`src/rtl/regpair_ctrl.sv`:
```
// 16-bit register-pair sequencer for the 8085 register file: RD/WR/INX/DCX
// using the 8-bit read/write ports over several cycles.
module regpair_ctrl #(
  parameter int DATASIZE = 8,
  parameter int ADDRSIZE = 3
) (
  input  logic                  clk,
  input  logic                  rst,
  input  logic                  start,
  input  logic [1:0]            cmd,
  input  logic [1:0]            psel,
  input  logic [2*DATASIZE-1:0] din,
  output logic                  busy,
  output logic                  done,
  output logic                  err,
  output logic [2*DATASIZE-1:0] dout,
  output logic                  wrenb,
  output logic [ADDRSIZE-1:0]   waddr,
  output logic [DATASIZE-1:0]   wdata,
  output logic                  flenb,
  output logic [DATASIZE-1:0]   ifdat,
  output logic                  r1enb,
  output logic                  r2enb,
  output logic [ADDRSIZE-1:0]   r1add,
  output logic [ADDRSIZE-1:0]   r2add,
  input  logic [DATASIZE-1:0]   r1dat,
  input  logic [DATASIZE-1:0]   r2dat
);

  localparam int PW = 2 * DATASIZE;
  localparam logic [1:0] CMD_RD  = 2'b00;
  localparam logic [1:0] CMD_WR  = 2'b01;
  localparam logic [1:0] CMD_INX = 2'b10;
  localparam logic [1:0] CMD_DCX = 2'b11;

  // S_ACPT is the cycle after acceptance; it aligns the registered strobes
  // so the first register-file access lands one edge after the start edge.
  typedef enum logic [2:0] {
    S_IDLE, S_ACPT, S_READ, S_WLO, S_WHI, S_DONE
  } state_t;

  state_t                state_q, state_d;
  logic [1:0]            cmd_q, cmd_d, psel_q, psel_d;
  logic                  ill_q, ill_d;
  logic [PW-1:0]         opr_q, opr_d, dout_q, dout_d, rd_pair;
  logic                  busy_q, busy_d, done_q, done_d, err_q, err_d;
  logic                  wrenb_q, wrenb_d, flenb_q, flenb_d;
  logic                  r1enb_q, r1enb_d, r2enb_q, r2enb_d;
  logic [ADDRSIZE-1:0]   waddr_q, waddr_d, r1add_q, r1add_d, r2add_q, r2add_d;
  logic [DATASIZE-1:0]   wdata_q, wdata_d, ifdat_q, ifdat_d;

  // PSW keeps A (7) as the high byte and F (6) as the low byte.
  function automatic logic [ADDRSIZE-1:0] hi_idx(input logic [1:0] p);
    return (p == 2'd3) ? ADDRSIZE'(7) : ADDRSIZE'({p, 1'b0});
  endfunction

  function automatic logic [ADDRSIZE-1:0] lo_idx(input logic [1:0] p);
    return (p == 2'd3) ? ADDRSIZE'(6) : ADDRSIZE'({p, 1'b1});
  endfunction

  assign rd_pair = {r1dat, r2dat};

  always_comb begin
    state_d = state_q;
    cmd_d   = cmd_q;
    psel_d  = psel_q;
    ill_d   = ill_q;
    opr_d   = opr_q;
    dout_d  = dout_q;
    case (state_q)
      S_IDLE: if (start) begin
        cmd_d   = cmd;
        psel_d  = psel;
        opr_d   = din;
        ill_d   = cmd[1] & (psel == 2'd3);
        state_d = S_ACPT;
      end
      S_ACPT: begin
        if (ill_q)                 state_d = S_DONE;
        else if (cmd_q == CMD_WR)  state_d = S_WLO;
        else                       state_d = S_READ;
      end
      S_READ: begin
        case (cmd_q)
          CMD_INX: opr_d = rd_pair + PW'(1);
          CMD_DCX: opr_d = rd_pair - PW'(1);
          default: opr_d = rd_pair;
        endcase
        state_d = (cmd_q == CMD_RD) ? S_DONE : S_WLO;
      end
      S_WLO:   state_d = S_WHI;
      S_WHI:   state_d = S_DONE;
      S_DONE:  state_d = S_IDLE;
      default: state_d = S_IDLE;
    endcase
    if (state_d == S_DONE && state_q != S_DONE && !ill_d)
      dout_d = opr_d;

    // Strobes are registered from the next state so they track state_q exactly.
    busy_d  = (state_d != S_IDLE);
    done_d  = (state_d == S_DONE);
    err_d   = done_d & ill_d;
    wrenb_d = 1'b0;
    waddr_d = '0;
    wdata_d = '0;
    flenb_d = 1'b0;
    ifdat_d = '0;
    r1enb_d = 1'b0;
    r2enb_d = 1'b0;
    r1add_d = '0;
    r2add_d = '0;
    case (state_d)
      S_READ: begin
        r1enb_d = 1'b1;
        r2enb_d = 1'b1;
        r1add_d = hi_idx(psel_d);
        r2add_d = lo_idx(psel_d);
      end
      S_WLO: begin
        if (psel_d == 2'd3) begin
          flenb_d = 1'b1;
          ifdat_d = opr_d[DATASIZE-1:0];
        end else begin
          wrenb_d = 1'b1;
          waddr_d = lo_idx(psel_d);
          wdata_d = opr_d[DATASIZE-1:0];
        end
      end
      S_WHI: begin
        wrenb_d = 1'b1;
        waddr_d = hi_idx(psel_d);
        wdata_d = opr_d[PW-1:DATASIZE];
      end
      default: ;
    endcase
  end

  always_ff @(posedge clk or posedge rst) begin
    if (rst) begin
      state_q <= S_IDLE;
      cmd_q   <= '0;
      psel_q  <= '0;
      ill_q   <= 1'b0;
      opr_q   <= '0;
      dout_q  <= '0;
      busy_q  <= 1'b0;
      done_q  <= 1'b0;
      err_q   <= 1'b0;
      wrenb_q <= 1'b0;
      waddr_q <= '0;
      wdata_q <= '0;
      flenb_q <= 1'b0;
      ifdat_q <= '0;
      r1enb_q <= 1'b0;
      r2enb_q <= 1'b0;
      r1add_q <= '0;
      r2add_q <= '0;
    end else begin
      state_q <= state_d;
      cmd_q   <= cmd_d;
      psel_q  <= psel_d;
      ill_q   <= ill_d;
      opr_q   <= opr_d;
      dout_q  <= dout_d;
      busy_q  <= busy_d;
      done_q  <= done_d;
      err_q   <= err_d;
      wrenb_q <= wrenb_d;
      waddr_q <= waddr_d;
      wdata_q <= wdata_d;
      flenb_q <= flenb_d;
      ifdat_q <= ifdat_d;
      r1enb_q <= r1enb_d;
      r2enb_q <= r2enb_d;
      r1add_q <= r1add_d;
      r2add_q <= r2add_d;
    end
  end

  assign busy  = busy_q;
  assign done  = done_q;
  assign err   = err_q;
  assign dout  = dout_q;
  assign wrenb = wrenb_q;
  assign waddr = waddr_q;
  assign wdata = wdata_q;
  assign flenb = flenb_q;
  assign ifdat = ifdat_q;
  assign r1enb = r1enb_q;
  assign r2enb = r2enb_q;
  assign r1add = r1add_q;
  assign r2add = r2add_q;

endmodule

```
`config.mk`:
```
export PLATFORM = ihp-sg13g2
export DESIGN_NAME = regpair_ctrl
export DESIGN_NICKNAME = d
export VERILOG_FILES = /design/src/rtl/regpair_ctrl.sv
export SDC_FILE = /design/constraint.sdc
export NUM_CORES = 1
export LEC_CHECK = 0
export BUFFER_PORTS_ARGS = -buffer_cell sg13g2_buf_2
export CAP_MARGIN = 20
export CORE_MARGIN = 20
export CORE_UTILIZATION = 55
export CTS_BUF_LIST = sg13g2_buf_8
export DETAILED_ROUTE_END_ITERATION = 7
export PLACE_DENSITY = 0.91
export SLEW_MARGIN = 10
export SYNTH_ARGS = -nofsm -noshare
export SYNTH_HDL_FRONTEND = slang
export SYNTH_SLANG_ARGS = --single-unit
```
`constraint.sdc`:
```
create_clock -name clk -period 2.35 [get_ports clk]
set_input_delay 0.3525 -clock clk [delete_from_list [all_inputs] [get_ports clk]]
set_output_delay 0.3525 -clock clk [all_outputs]
set_load 0.01 [all_outputs]
```
`ihp-sg13g2_excerpts/config.mk`:
```
# From ihp-sg13g2/config.mk (excerpt)
# A value set with ?= is a default, which the design's own settings replace.
export DONT_USE_CELLS += \
sg13g2_lgcp_1 \
sg13g2_sighold \
sg13g2_slgcp_1 \
sg13g2_dfrbp_2
export IO_PLACER_V ?= Metal2
export IO_PLACER_H ?= Metal3
export CORE_MARGIN ?= 17.5
export PLACE_DENSITY ?= 0.65
export MIN_ROUTING_LAYER    ?= Metal2
export MAX_ROUTING_LAYER    ?= Metal5
```
`ihp-sg13g2_excerpts/tech.lef`:
```
# From ihp-sg13g2/lef/sg13g2_tech.lef (excerpt)
LAYER Metal2
  TYPE ROUTING ;
  DIRECTION VERTICAL ;
  PITCH 0.48 ;
  WIDTH 0.20 ;
END Metal2
LAYER Metal3
  TYPE ROUTING ;
  DIRECTION HORIZONTAL ;
  PITCH 0.42 ;
  WIDTH 0.20 ;
END Metal3
LAYER Metal4
  TYPE ROUTING ;
  DIRECTION VERTICAL ;
  PITCH 0.48 ;
  WIDTH 0.20 ;
END Metal4
LAYER Metal5
  TYPE ROUTING ;
  DIRECTION HORIZONTAL ;
  PITCH 0.42 ;
  WIDTH 0.20 ;
END Metal5
# From ihp-sg13g2/lef/sg13g2_stdcell.lef (excerpt)
SITE CoreSite
  CLASS CORE ;
  SIZE 0.48 BY 3.78 ;
END CoreSite
```
`ihp-sg13g2_excerpts/setRC.tcl`:
```
# From ihp-sg13g2/setRC.tcl (excerpt)
# kohm/um and pF/um, for estimates until the routed wires are extracted.
set_layer_rc -layer Metal2 -resistance 2.53519E-03 -capacitance 1.69121E-04
set_layer_rc -layer Metal3 -resistance 1.54329E-03 -capacitance 1.82832E-04
set_layer_rc -layer Metal4 -resistance 6.31424E-04 -capacitance 1.66454E-04
set_layer_rc -layer Metal5 -resistance 6.84051E-04 -capacitance 8.57431E-05
set_wire_rc -signal -resistance 2.07259E-03 -capacitance 1.73072E-04
set_wire_rc -clock -resistance 2.48603E-03 -capacitance 1.44812E-04
```
`ihp-sg13g2_excerpts/cells.lib`:
```
/* Parts of the Liberty data used for synthesis and timing (excerpt, values as in the source). It
   holds, for a selection of cell families, the type with the most instances after synthesis of run
   1. It also covers part of the worst setup path after synthesis of run 1. Some of that path's arcs
   have their delay table, with only the index points near the path's slews and loads. Of an arc's
   conditions, only those that set its delay on the path are kept. Other cells, attributes and
   tables are omitted. */
/* ihp-sg13g2/lib/sg13g2_stdcell_typ_1p20V_25C.lib */
library (sg13g2_stdcell_typ_1p20V_25C) {
  delay_model : table_lookup;
  capacitive_load_unit (1,pf);
  leakage_power_unit : "1pW";
  time_unit : "1ns";
  voltage_unit : "1V";
  nom_temperature : 25;
  nom_voltage : 1.2;
  operating_conditions (sg13g2_stdcell_typ_1p20V_25C) {
    process : 1;
    temperature : 25;
    voltage : 1.2;
  }
  lu_table_template (TIMING_DELAY_7x7ds1) {
    variable_1 : input_net_transition;
    variable_2 : total_output_net_capacitance;
  }
  cell (sg13g2_a221oi_1) {
    area : 14.5152;
    pin (Y) {
      direction : "output";
      function : "!((A1*A2)+(B1*B2)+C1)";
      timing () {
        related_pin : "B2";
        timing_sense : negative_unate;
        timing_type : combinational;
        when : "(A1 * !A2 * B1 * !C1)";
        cell_rise (TIMING_DELAY_7x7ds1) {
          index_1 ("0.0186, 0.0966, 0.174");
          index_2 ("0.001, 0.0234, 0.039");
          values ( \
            "0.107336, 0.3069, 0.444153", \
            "0.136267, 0.33759, 0.475176", \
            "0.157489, 0.364341, 0.502094" \
          );
        }
      }
    }
    pin (A1) {
      direction : "input";
      capacitance : 0.00296655;
    }
    pin (A2) {
      direction : "input";
      capacitance : 0.00300247;
    }
    pin (B1) {
      direction : "input";
      capacitance : 0.00292453;
    }
    pin (B2) {
      direction : "input";
      capacitance : 0.00302059;
    }
    pin (C1) {
      direction : "input";
      capacitance : 0.0028559;
    }
  }
  cell (sg13g2_and2_1) {
    area : 9.072;
    cell_leakage_power : 137.61;
    pin (X) {
      direction : "output";
      function : "(A*B)";
    }
    pin (A) {
      direction : "input";
      capacitance : 0.00254256;
    }
    pin (B) {
      direction : "input";
      capacitance : 0.00253612;
    }
  }
  cell (sg13g2_buf_8) {
    area : 23.5872;
    pin (X) {
      direction : "output";
      function : "A";
      timing () {
        related_pin : "A";
        timing_sense : positive_unate;
        timing_type : combinational;
        cell_rise (TIMING_DELAY_7x7ds1) {
          index_1 ("0.0186, 0.0966");
          index_2 ("0.001, 0.1872");
          values ( \
            "0.0558704, 0.128711", \
            "0.0936785, 0.167695" \
          );
        }
      }
    }
    pin (A) {
      direction : "input";
      capacitance : 0.00856578;
    }
  }
  cell (sg13g2_dfrbpq_1) {
    area : 48.9888;
    cell_leakage_power : 510.516;
    pin (Q) {
      direction : "output";
      function : "IQ";
    }
    pin (CLK) {
      direction : "input";
      capacitance : 0.00276968;
    }
    pin (D) {
      direction : "input";
      capacitance : 0.00141962;
    }
    pin (RESET_B) {
      direction : "input";
      capacitance : 0.00508666;
    }
    ff (IQ,IQN) {
      clear : "RESET_B'";
      clocked_on : "CLK";
      next_state : "D";
    }
  }
  cell (sg13g2_nand2_1) {
    area : 7.2576;
    cell_leakage_power : 81.2456;
    pin (Y) {
      direction : "output";
      function : "!(A*B)";
    }
    pin (A) {
      direction : "input";
      capacitance : 0.00288593;
    }
    pin (B) {
      direction : "input";
      capacitance : 0.00297812;
    }
  }
  cell (sg13g2_nor2_1) {
    area : 7.2576;
    cell_leakage_power : 82.9235;
    pin (Y) {
      direction : "output";
      function : "!(A+B)";
    }
    pin (A) {
      direction : "input";
      capacitance : 0.00304068;
    }
    pin (B) {
      direction : "input";
      capacitance : 0.00291906;
    }
  }
  cell (sg13g2_o21ai_1) {
    area : 9.072;
    cell_leakage_power : 126.64;
    pin (Y) {
      direction : "output";
      function : "!((A1+A2)*B1)";
      timing () {
        related_pin : "A1";
        timing_sense : negative_unate;
        timing_type : combinational;
        cell_fall (TIMING_DELAY_7x7ds1) {
          index_1 ("0.174, 0.3294");
          index_2 ("0.001, 0.0234, 0.039");
          values ( \
            "0.089886, 0.206298, 0.274053", \
            "0.11147, 0.254549, 0.329951" \
          );
        }
      }
    }
    pin (A1) {
      direction : "input";
      capacitance : 0.00337155;
    }
    pin (A2) {
      direction : "input";
      capacitance : 0.0033406;
    }
    pin (B1) {
      direction : "input";
      capacitance : 0.00320963;
    }
  }
  cell (sg13g2_xnor2_1) {
    area : 14.5152;
    pin (Y) {
      direction : "output";
      function : "!(A^B)";
      timing () {
        related_pin : "B";
        timing_sense : positive_unate;
        timing_type : combinational;
        when : "A";
        cell_fall (TIMING_DELAY_7x7ds1) {
          index_1 ("0.0186, 0.0966, 0.174");
          index_2 ("0.001, 0.0234, 0.039");
          values ( \
            "0.0719399, 0.16319, 0.226812", \
            "0.103958, 0.197621, 0.261463", \
            "0.124748, 0.219568, 0.283388" \
          );
        }
      }
    }
    pin (A) {
      direction : "input";
      capacitance : 0.00562179;
    }
    pin (B) {
      direction : "input";
      capacitance : 0.00508831;
    }
  }
}
```
# Cells and area after synthesis of run 1, for the excerpt's cell types
# cell n area_um2
set synth_cells_by_type {}
lappend synth_cells_by_type {dfrbpq_1 69 3380.2}
lappend synth_cells_by_type {o21ai_1 30 272.2}
lappend synth_cells_by_type {nand2_1 27 196.0}
lappend synth_cells_by_type {nor2_1 22 159.7}
lappend synth_cells_by_type {and2_1 19 172.4}
lappend synth_cells_by_type {a221oi_1 14 203.2}
lappend synth_cells_by_type {xnor2_1 9 130.6}
lappend synth_cells_by_type {buf_8 1 23.6}
lappend synth_cells_by_type {{other types (24)} 166 1670.8}
lappend synth_cells_by_type {total 357 6208.6}

# Cell delays on the worst setup path before layout of run 1
# No wires, ideal clock.
dict set report synth_launch {
  path_type {input port to flip-flop}
  input_arrival_ns 0.3525
}
# cell pins edge_in_out in_slew_ns fanout output_load_pF arc_delay_ns out_arrival_ns
set synth_arcs {}
lappend synth_arcs {buf_8 {A -> X} {rise -> rise} 0.0000 10 0.0312 0.0586 0.4111}
lappend synth_arcs {nand4_1 {C -> Y} {rise -> fall} 0.0282 6 0.0182 0.2193 0.6304}
lappend synth_arcs {nor4_1 {C -> Y} {fall -> rise} 0.2297 1 0.0032 0.1747 0.8052}
lappend synth_arcs {a22oi_1 {A2 -> Y} {rise -> fall} 0.1384 1 0.0051 0.1094 0.9145}
lappend synth_arcs {xnor2_1 {B -> Y} {fall -> fall} 0.0684 1 0.0030 0.1005 1.0150}
lappend synth_arcs {a221oi_1 {B2 -> Y} {fall -> rise} 0.0401 4 0.0129 0.2216 1.2366}
lappend synth_arcs {o21ai_1 {A1 -> Y} {rise -> fall} 0.2284 1 0.0014 0.0999 1.3365}
dict set report synth_path_end {
  arrival_time_ns 1.3365
  t_required_ns 2.2200
  path_slack_ns 0.8835
}

==> results.ini, run 1 <==
[placement]
dpl.hpwl_mm = 11.1
pre_cts_slack_ps = 540
port_buffers = 86
gp_congestion = 0.528

[cts]
root_buffer = buf_8
clk_pin_slew_ps = 30
ctsResizeCount = 0
htreeDepth = 4
clockBufferDepth = 2
worstSkewPairLatency_ps = 220
postCtsSetupRepairBufs = 0
cts_tree = done
cts_hold_buf = 0
clock-sinks = 69
numCtsBuffers = 17

[route]
drc = 0
wl_per_cell_um = 28.9
wl_metal3_mm = 6.19
drt_iter0_drc = 321
ant_nets = 0
routed-via-count = 3204
metal2_length_mm = 7.31
wl_mm = 14.0
first_pass_iters = 4
viasPerCell = 6.62
wl_metal4_um = 506

[status]
outcome = finished, violations left
violations = fanout limit

[sta]
fin_worst_skew_ps = 5.21
finalSetupViolations = 0
post-route-period-util = 0.777
fin_worst_hold_slack_ps = 285
finalHoldViolCount = 0
max_freq_mhz = 548
rsz0062_at_grt = no
worst_pin_slew_ps = 504
layout_setup_ws_ps = 525
fin_tns_setup_ps = 0
max_slew_margin = 0.799
fin_crit_ps = 1820
drv_slew = 0
fanout_violations = 1

[hold_path]
hp-class = reg -> reg
whs_path_depth = 2
min-delay-start = dout[8]

[worst_setup_path]
crit_chain = or2_1 -> nor3_1 -> buf_1 -> nor2_1 -> buf_1 -> and2_1 -> a221oi_1 -> o21ai_1
cp_data_required_time_ps = 2430
crit_path_frequent_cell = buf_1
crit_path_start_kind = flip-flop
cp_top_family = simple AND/OR/NAND/NOR gates
crit_type = reg -> reg
slowest_delay_ps = 330
cp-startpoint = state_q[0]
critical_path_depth = 8
cp_max_fo = 8
crit_slowest_cell = a221oi_1
r2r_start = state_q[0]
rr_worst_depth = 8
worst-path-buf-inv = 2
crit_arrival_ps = 1910
critPathCaptureType = flip-flop

[layout]
nNetsFinal = 514
fillers = 513
antenna_cells = 0
drive_gt1_frac = 0.223
final_util = 0.694
synthToLayoutAreaGrowth_pct = 21.0

[logic_synthesis]
synth_top_cell_by_area = dfrbpq_1
synth_area_leaders = dfrbpq_1, o21ai_1, a221oi_1
synth_fp_nets = 396
ys.flop_type = dfrbpq_1
avgSynthCellArea_sq_um = 17.4
synth-seq-cells = 69
synth_warnings = 1
syn_area_sq_um = 6210
synth_top_area_share = 0.544
synth_cell_types = 32
synth_cells = 357
seq_area_frac_synth = 0.544

[die]
coreArea_sq_um = 10800
fp-row-count = 27
io_pins = 87
initial_core_util = 0.573
dieArea_sq_um = 21400
die_w_um = 146
tapCellCount = 0
die_height_um = 146

[grt]
grt_use_total = 0.0892
grt_pass1_vias = 3114
grt_max_degree = 17
grt_pass1_wl_mm = 21.5
overflow = 0
antenna_found_initial = 0

[power]
p_per_area_nw_per_um2 = 602
p_leak_nw = 253
vdd_drop_max_uv = 8870

[job]
drv_cap = 0

## area by class of cell
type / instances / area [sq um] / area share
clock inverter: 11 / 59.9 / 0.00797
clock buffer: 17 / 401 / 0.0534
sequential: 69 / 3380 / 0.450
inverter: 20 / 111 / 0.0147
multi-input combinational: 244 / 2510 / 0.334
timing repair buffer: 123 / 1050 / 0.140
## per-layer routing
metal,vias to the layer above,track usage,part of all wire
Metal5,-,0,0
Metal4,0,0,0.036
Metal3,112,0.135,0.44
Metal2,1525,0.234,0.52
Metal1,1567,-,-
## metrics by stage
step                total power [mW]  cell area, sq um  instances
floorplan                       3.14              6210        357
global placement                3.57              7050        456
detailed placement              3.65              7050        456
CTS                             4.52              7510        484
global route                    4.73              7510        484
finish                          4.52              7510        484
## where the power goes
group / internal, mW / total (mW) / switching [mW]
Combinational: 0.513 / 1.30 / 0.789
Clock: 0.539 / 0.865 / 0.326
Sequential: 2.21 / 2.36 / 0.149
Total: 3.26 / 4.52 / 1.26
## worst register-to-register path, stage delays in order (launching register included)
cell	delay (ps)
dfrbpq_1	240
or2_1	180
nor3_1	180
buf_1	230
nor2_1	110
buf_1	160
and2_1	120
a221oi_1	330
o21ai_1	140
## final timing paths
kind | to | slack, ps
max | wdata[3] | 530
min | dout[8] | 290
max reg2reg | wdata[3] | 530
min reg2reg | dout[8] | 290
max in group asynchronous | opr_q[7] | 1360
min in group asynchronous | err | 460
## placed cells by master, fill, tap and decap left out, types with 14 or more instances in the layout
cell and count:
inv_1 30, o21ai_1 30, nand2_1 27, buf_2 87, and2_1 19, nand3_1 20
a221oi_1 14, buf_8 17, buf_1 36, dfrbpq_1 69, nor2_1 22
## logic make-up (layout without fill, tap and decap cells)
logic type,count (synthesis),after routing,synth area share
muxes,10,10,0.0292
and+or+nand+nor,162,162,0.246
AOI/OAI and AO/OA,62,62,0.106
buffers and inverters,44,171,0.0514
DFF,69,69,0.544
xor gates and xnor gates,10,10,0.0234
## state kept, by name, summed over array words and instances, names as in the netlist
signal   flops
busy         1
done         1
waddr        3
wrenb        1
cmd_q        2
dout        16
psel_q       2
r2enb        1
err          1
wdata        8
ill_q        1
flenb        1
r1add        2
opr_q       16
r2add        2
state_q      3
ifdat        8
## synthesized netlist by cell type (all sizes together) (8+ instances only)
library cell,number
a21oi,10
a221oi,14
and2,19
buf,24
dfrbpq,69
inv,20
mux2,10
nand2,27
nand3,20
nand4,13
nor2,22
nor3,13
nor4,8
o21ai,30
xnor2,9
(Power assumes the default switching activity.)
==> inputs of run 2 (changes only) <==
--- a/config.mk
+++ b/config.mk
@@ -5,6 +5,7 @@
 export SDC_FILE = /design/constraint.sdc
 export NUM_CORES = 1
 export LEC_CHECK = 0
+export ABC_AREA = 1
 export BUFFER_PORTS_ARGS = -buffer_cell sg13g2_buf_2
 export CAP_MARGIN = 20
 export CORE_MARGIN = 20
==> constraint.sdc (replaced) <==
create_clock -name clk -period 1.9 [get_ports clk]
set_input_delay 0.285 -clock clk [delete_from_list [all_inputs] [get_ports clk]]
set_output_delay 0.285 -clock clk [all_outputs]
set_load 0.01 [all_outputs]
==> results.ini, run 2 <==
[sta]
fin_crit_ps = 1940  ; was 1820 ps
finalHoldViolCount = 0  ; unchanged
worst_pin_slew_ps = 347  ; was 504 ps
fin_tns_setup_ps = -56.3  ; was 0 ps
drv_slew = 0  ; unchanged
max_slew_margin = 0.862  ; was 0.799
fin_worst_skew_ps = 4.33  ; was 5.21 ps
fin_worst_hold_slack_ps = 262  ; was 285 ps
finalSetupViolations = 3  ; was 0
layout_setup_ws_ps = -35.4  ; was 525 ps
rsz0062_at_grt = yes  ; was no
fanout_violations = 1  ; unchanged
max_freq_mhz = 517  ; was 548 MHz
post-route-period-util = 1.02  ; was 0.777

[grt]
grt_pass1_vias = 3117  ; was 3114
antenna_found_initial = 0  ; unchanged
overflow = 0  ; unchanged
grt_max_degree = 17  ; unchanged
grt_pass1_wl_mm = 21.3  ; was 21.5 mm
grt_use_total = 0.0890  ; was 0.0892

[logic_synthesis]
syn_area_sq_um = 6200  ; was 6210 sq um
synth_top_area_share = 0.545  ; was 0.544
synth_warnings = 1  ; unchanged
avgSynthCellArea_sq_um = 16.0  ; was 17.4 sq um
synth_area_leaders = dfrbpq_1, nand2_1, o21ai_1  ; was dfrbpq_1, o21ai_1, a221oi_1
seq_area_frac_synth = 0.545  ; was 0.544
synth_top_cell_by_area = dfrbpq_1  ; unchanged
synth_fp_nets = 426  ; was 396
synth_cells = 387  ; was 357
synth-seq-cells = 69  ; unchanged
synth.most_common_cell = dfrbpq_1  ; unchanged
synth.top_cells.by_count = dfrbpq_1, nand2_1, inv_1  ; was dfrbpq_1, o21ai_1, nand2_1
synth_cell_types = 27  ; was 32
ys.flop_type = dfrbpq_1  ; unchanged

[cts]
clock-sinks = 69  ; unchanged
root_buffer = buf_8  ; unchanged
cts_tree = done  ; unchanged
cts_hold_buf = 0  ; unchanged
htreeDepth = 4  ; unchanged
clk_pin_slew_ps = 30  ; about the same
worstSkewPairLatency_ps = 220  ; about the same
clockBufferDepth = 2  ; unchanged
numCtsBuffers = 17  ; unchanged

[route]
routed-via-count = 3382  ; was 3204
ant_nets = 0  ; unchanged
drc = 0  ; unchanged
first_pass_iters = 5  ; was 4
wl_per_cell_um = 26.3  ; was 28.9 um
drt_iter0_drc = 306  ; was 321
viasPerCell = 6.07  ; was 6.62
wl_mm = 14.7  ; was 14.0 mm

[placement]
port_buffers = 86  ; unchanged
dp_cells = 495  ; was 456
pre_cts_slack_ps = -44.3  ; was 540 ps
placed_cell_area_sq_um = 7110  ; was 7050 sq um
dpl.hpwl_mm = 10.9  ; was 11.1 mm
gp_congestion = 0.533  ; was 0.528

[die]
tapCellCount = 0  ; unchanged
io_pins = 87  ; unchanged
die_w_um = 146  ; about the same
fp-row-count = 27  ; unchanged
dieArea_sq_um = 21400  ; about the same
die_height_um = 146  ; about the same
initial_core_util = 0.575  ; was 0.573
coreArea_sq_um = 10800  ; about the same

[power]
p_per_area_nw_per_um2 = 776  ; was 602 nW/um^2
combPwrFrac = 0.347  ; was 0.288
power_mw = 6.12  ; was 4.52 mW
p_clk_frac = 0.174  ; was 0.191
seq_power_share = 0.479  ; was 0.521
p_switching_mw = 1.85  ; was 1.26 mW
p_leak_nw = 244  ; was 253 nW
p_sw_frac = 0.302  ; was 0.279
p_int_mw = 4.27  ; was 3.26 mW
vdd_drop_max_uv = 10500  ; was 8870 uV

[worst_setup_path]
worst-path-buf-inv = 12  ; was 2
crit_chain = nand2_2 -> buf_8 -> nand2_2 -> a21oi_2 -> buf_1 -> buf_1 -> buf_1 -> buf_1 -> buf_1 -> buf_1 -> buf_1 -> buf_1 -> buf_1 -> buf_1 -> a21oi_1 -> xnor2_1 -> o21ai_1 -> nand2_2 -> inv_2 -> o21ai_1  ; was or2_1 -> nor3_1 -> buf_1 -> nor2_1 -> buf_1 -> and2_1 -> a221oi_1 -> o21ai_1
critPathCaptureType = flip-flop  ; unchanged
crit_type = reg -> reg  ; unchanged
crit_arrival_ps = 2030  ; was 1910 ps
cp_data_required_time_ps = 1990  ; was 2430 ps
crit_slowest_cell = dfrbpq_2  ; was a221oi_1
cp_max_fo = 5  ; was 8
crit_path_start_kind = flip-flop  ; unchanged
crit_path_frequent_cell = buf_1  ; unchanged
slowest_delay_ps = 200  ; was 330 ps
cp_top_family = buffers and inverters  ; was simple AND/OR/NAND/NOR gates

[layout]
antenna_cells = 0  ; unchanged
layout_common_cells = buf_2, buf_1, dfrbpq_1  ; was buf_2, dfrbpq_1, buf_1
drive_gt1_frac = 0.257  ; was 0.223
final_util = 0.732  ; was 0.694
synthToLayoutAreaGrowth_pct = 27.4  ; was 21.0%
stdcell_area_sq_um = 7890  ; was 7510 sq um
final_common_cell = buf_2  ; unchanged
nNetsFinal = 587  ; was 514
fin_cells = 557  ; was 484

[job]
drv_cap = 0  ; unchanged

[hold_path]
hp-class = in -> reg  ; was reg -> reg

[status]
violations = fanout limit, setup timing  ; was fanout limit
outcome = finished, violations left  ; unchanged

[run 2: area by class of cell]
cell class | count | area, sq um
repair buffers | 157 | 1320
fillers | 446 | 2880
clock inverters | 11 | 59.9
multi-input cells | 254 | 2460
clock buffers | 17 | 401
inverters | 49 | 274
flip-flops and latches | 69 | 3380
[run 2: what timing repair did]
action | in CTS | in global routing
pin swaps | 1 | 6
gates resized for setup | 2 | 19
setup buffers | 1 | 33
setup endpoints to repair | 3 | 17
[run 2: worst paths after layout]
check / depth (start not counted) / slack (ps) / from / to
min: 3 / 260 / cmd[0] / cmd_q[0]
max: 20 / -40 / cmd_q[0] / wdata[3]
max in group asynchronous: 4 / 970 / rst / err
min reg2reg: 2 / 310 / dout[0] / dout[0]
max reg2reg: 20 / -40 / cmd_q[0] / wdata[3]
min in group asynchronous: 3 / 540 / rst / ifdat[3]
[run 2: kinds of logic (layout without fill, tap and decap cells)]
| kind of cell | after synthesis | after routing | share of synthesized area |
|---|---|---|---|
| AO/OA/AOI/OAI | 86 | 86 | 0.135 |
| AND/OR/NAND/NOR | 142 | 142 | 0.188 |
| buffers and inverters | 64 | 234 | 0.0665 |
| flip-flops | 69 | 69 | 0.545 |
| multiplexers | 8 | 8 | 0.0234 |
| XOR/XNOR | 18 | 18 | 0.0422 |
[run 2: tightest hold or removal path, cell delays in order]
cell and delay, ps:
buf_2 60, nand2_1 50, o21ai_1 50
[run 2: power by group through the flow]
stage          logic, mW  registers [mW]  clock network, mW
6_report            2.13            2.93               1.07
5_1_grt             2.33            2.96               1.13
4_1_cts             1.94            2.93               1.07
3_5_place_dp        1.91            2.94                  0
3_3_place_gp        1.81            2.93                  0
2_1_floorplan       1.17            2.98                  0
[run 2: metal layers]
| metal | vias to the layer above | wire length [um] | global-route usage |
|---|---|---|---|
| Metal1 | 1648 | - | - |
| Metal2 | 1533 | 7680 | 0.237 |
| Metal3 | 199 | 5750 | 0.128 |
| Metal4 | 2 | 1210 | 0.00496 |
| Metal5 | - | 18 | 0 |
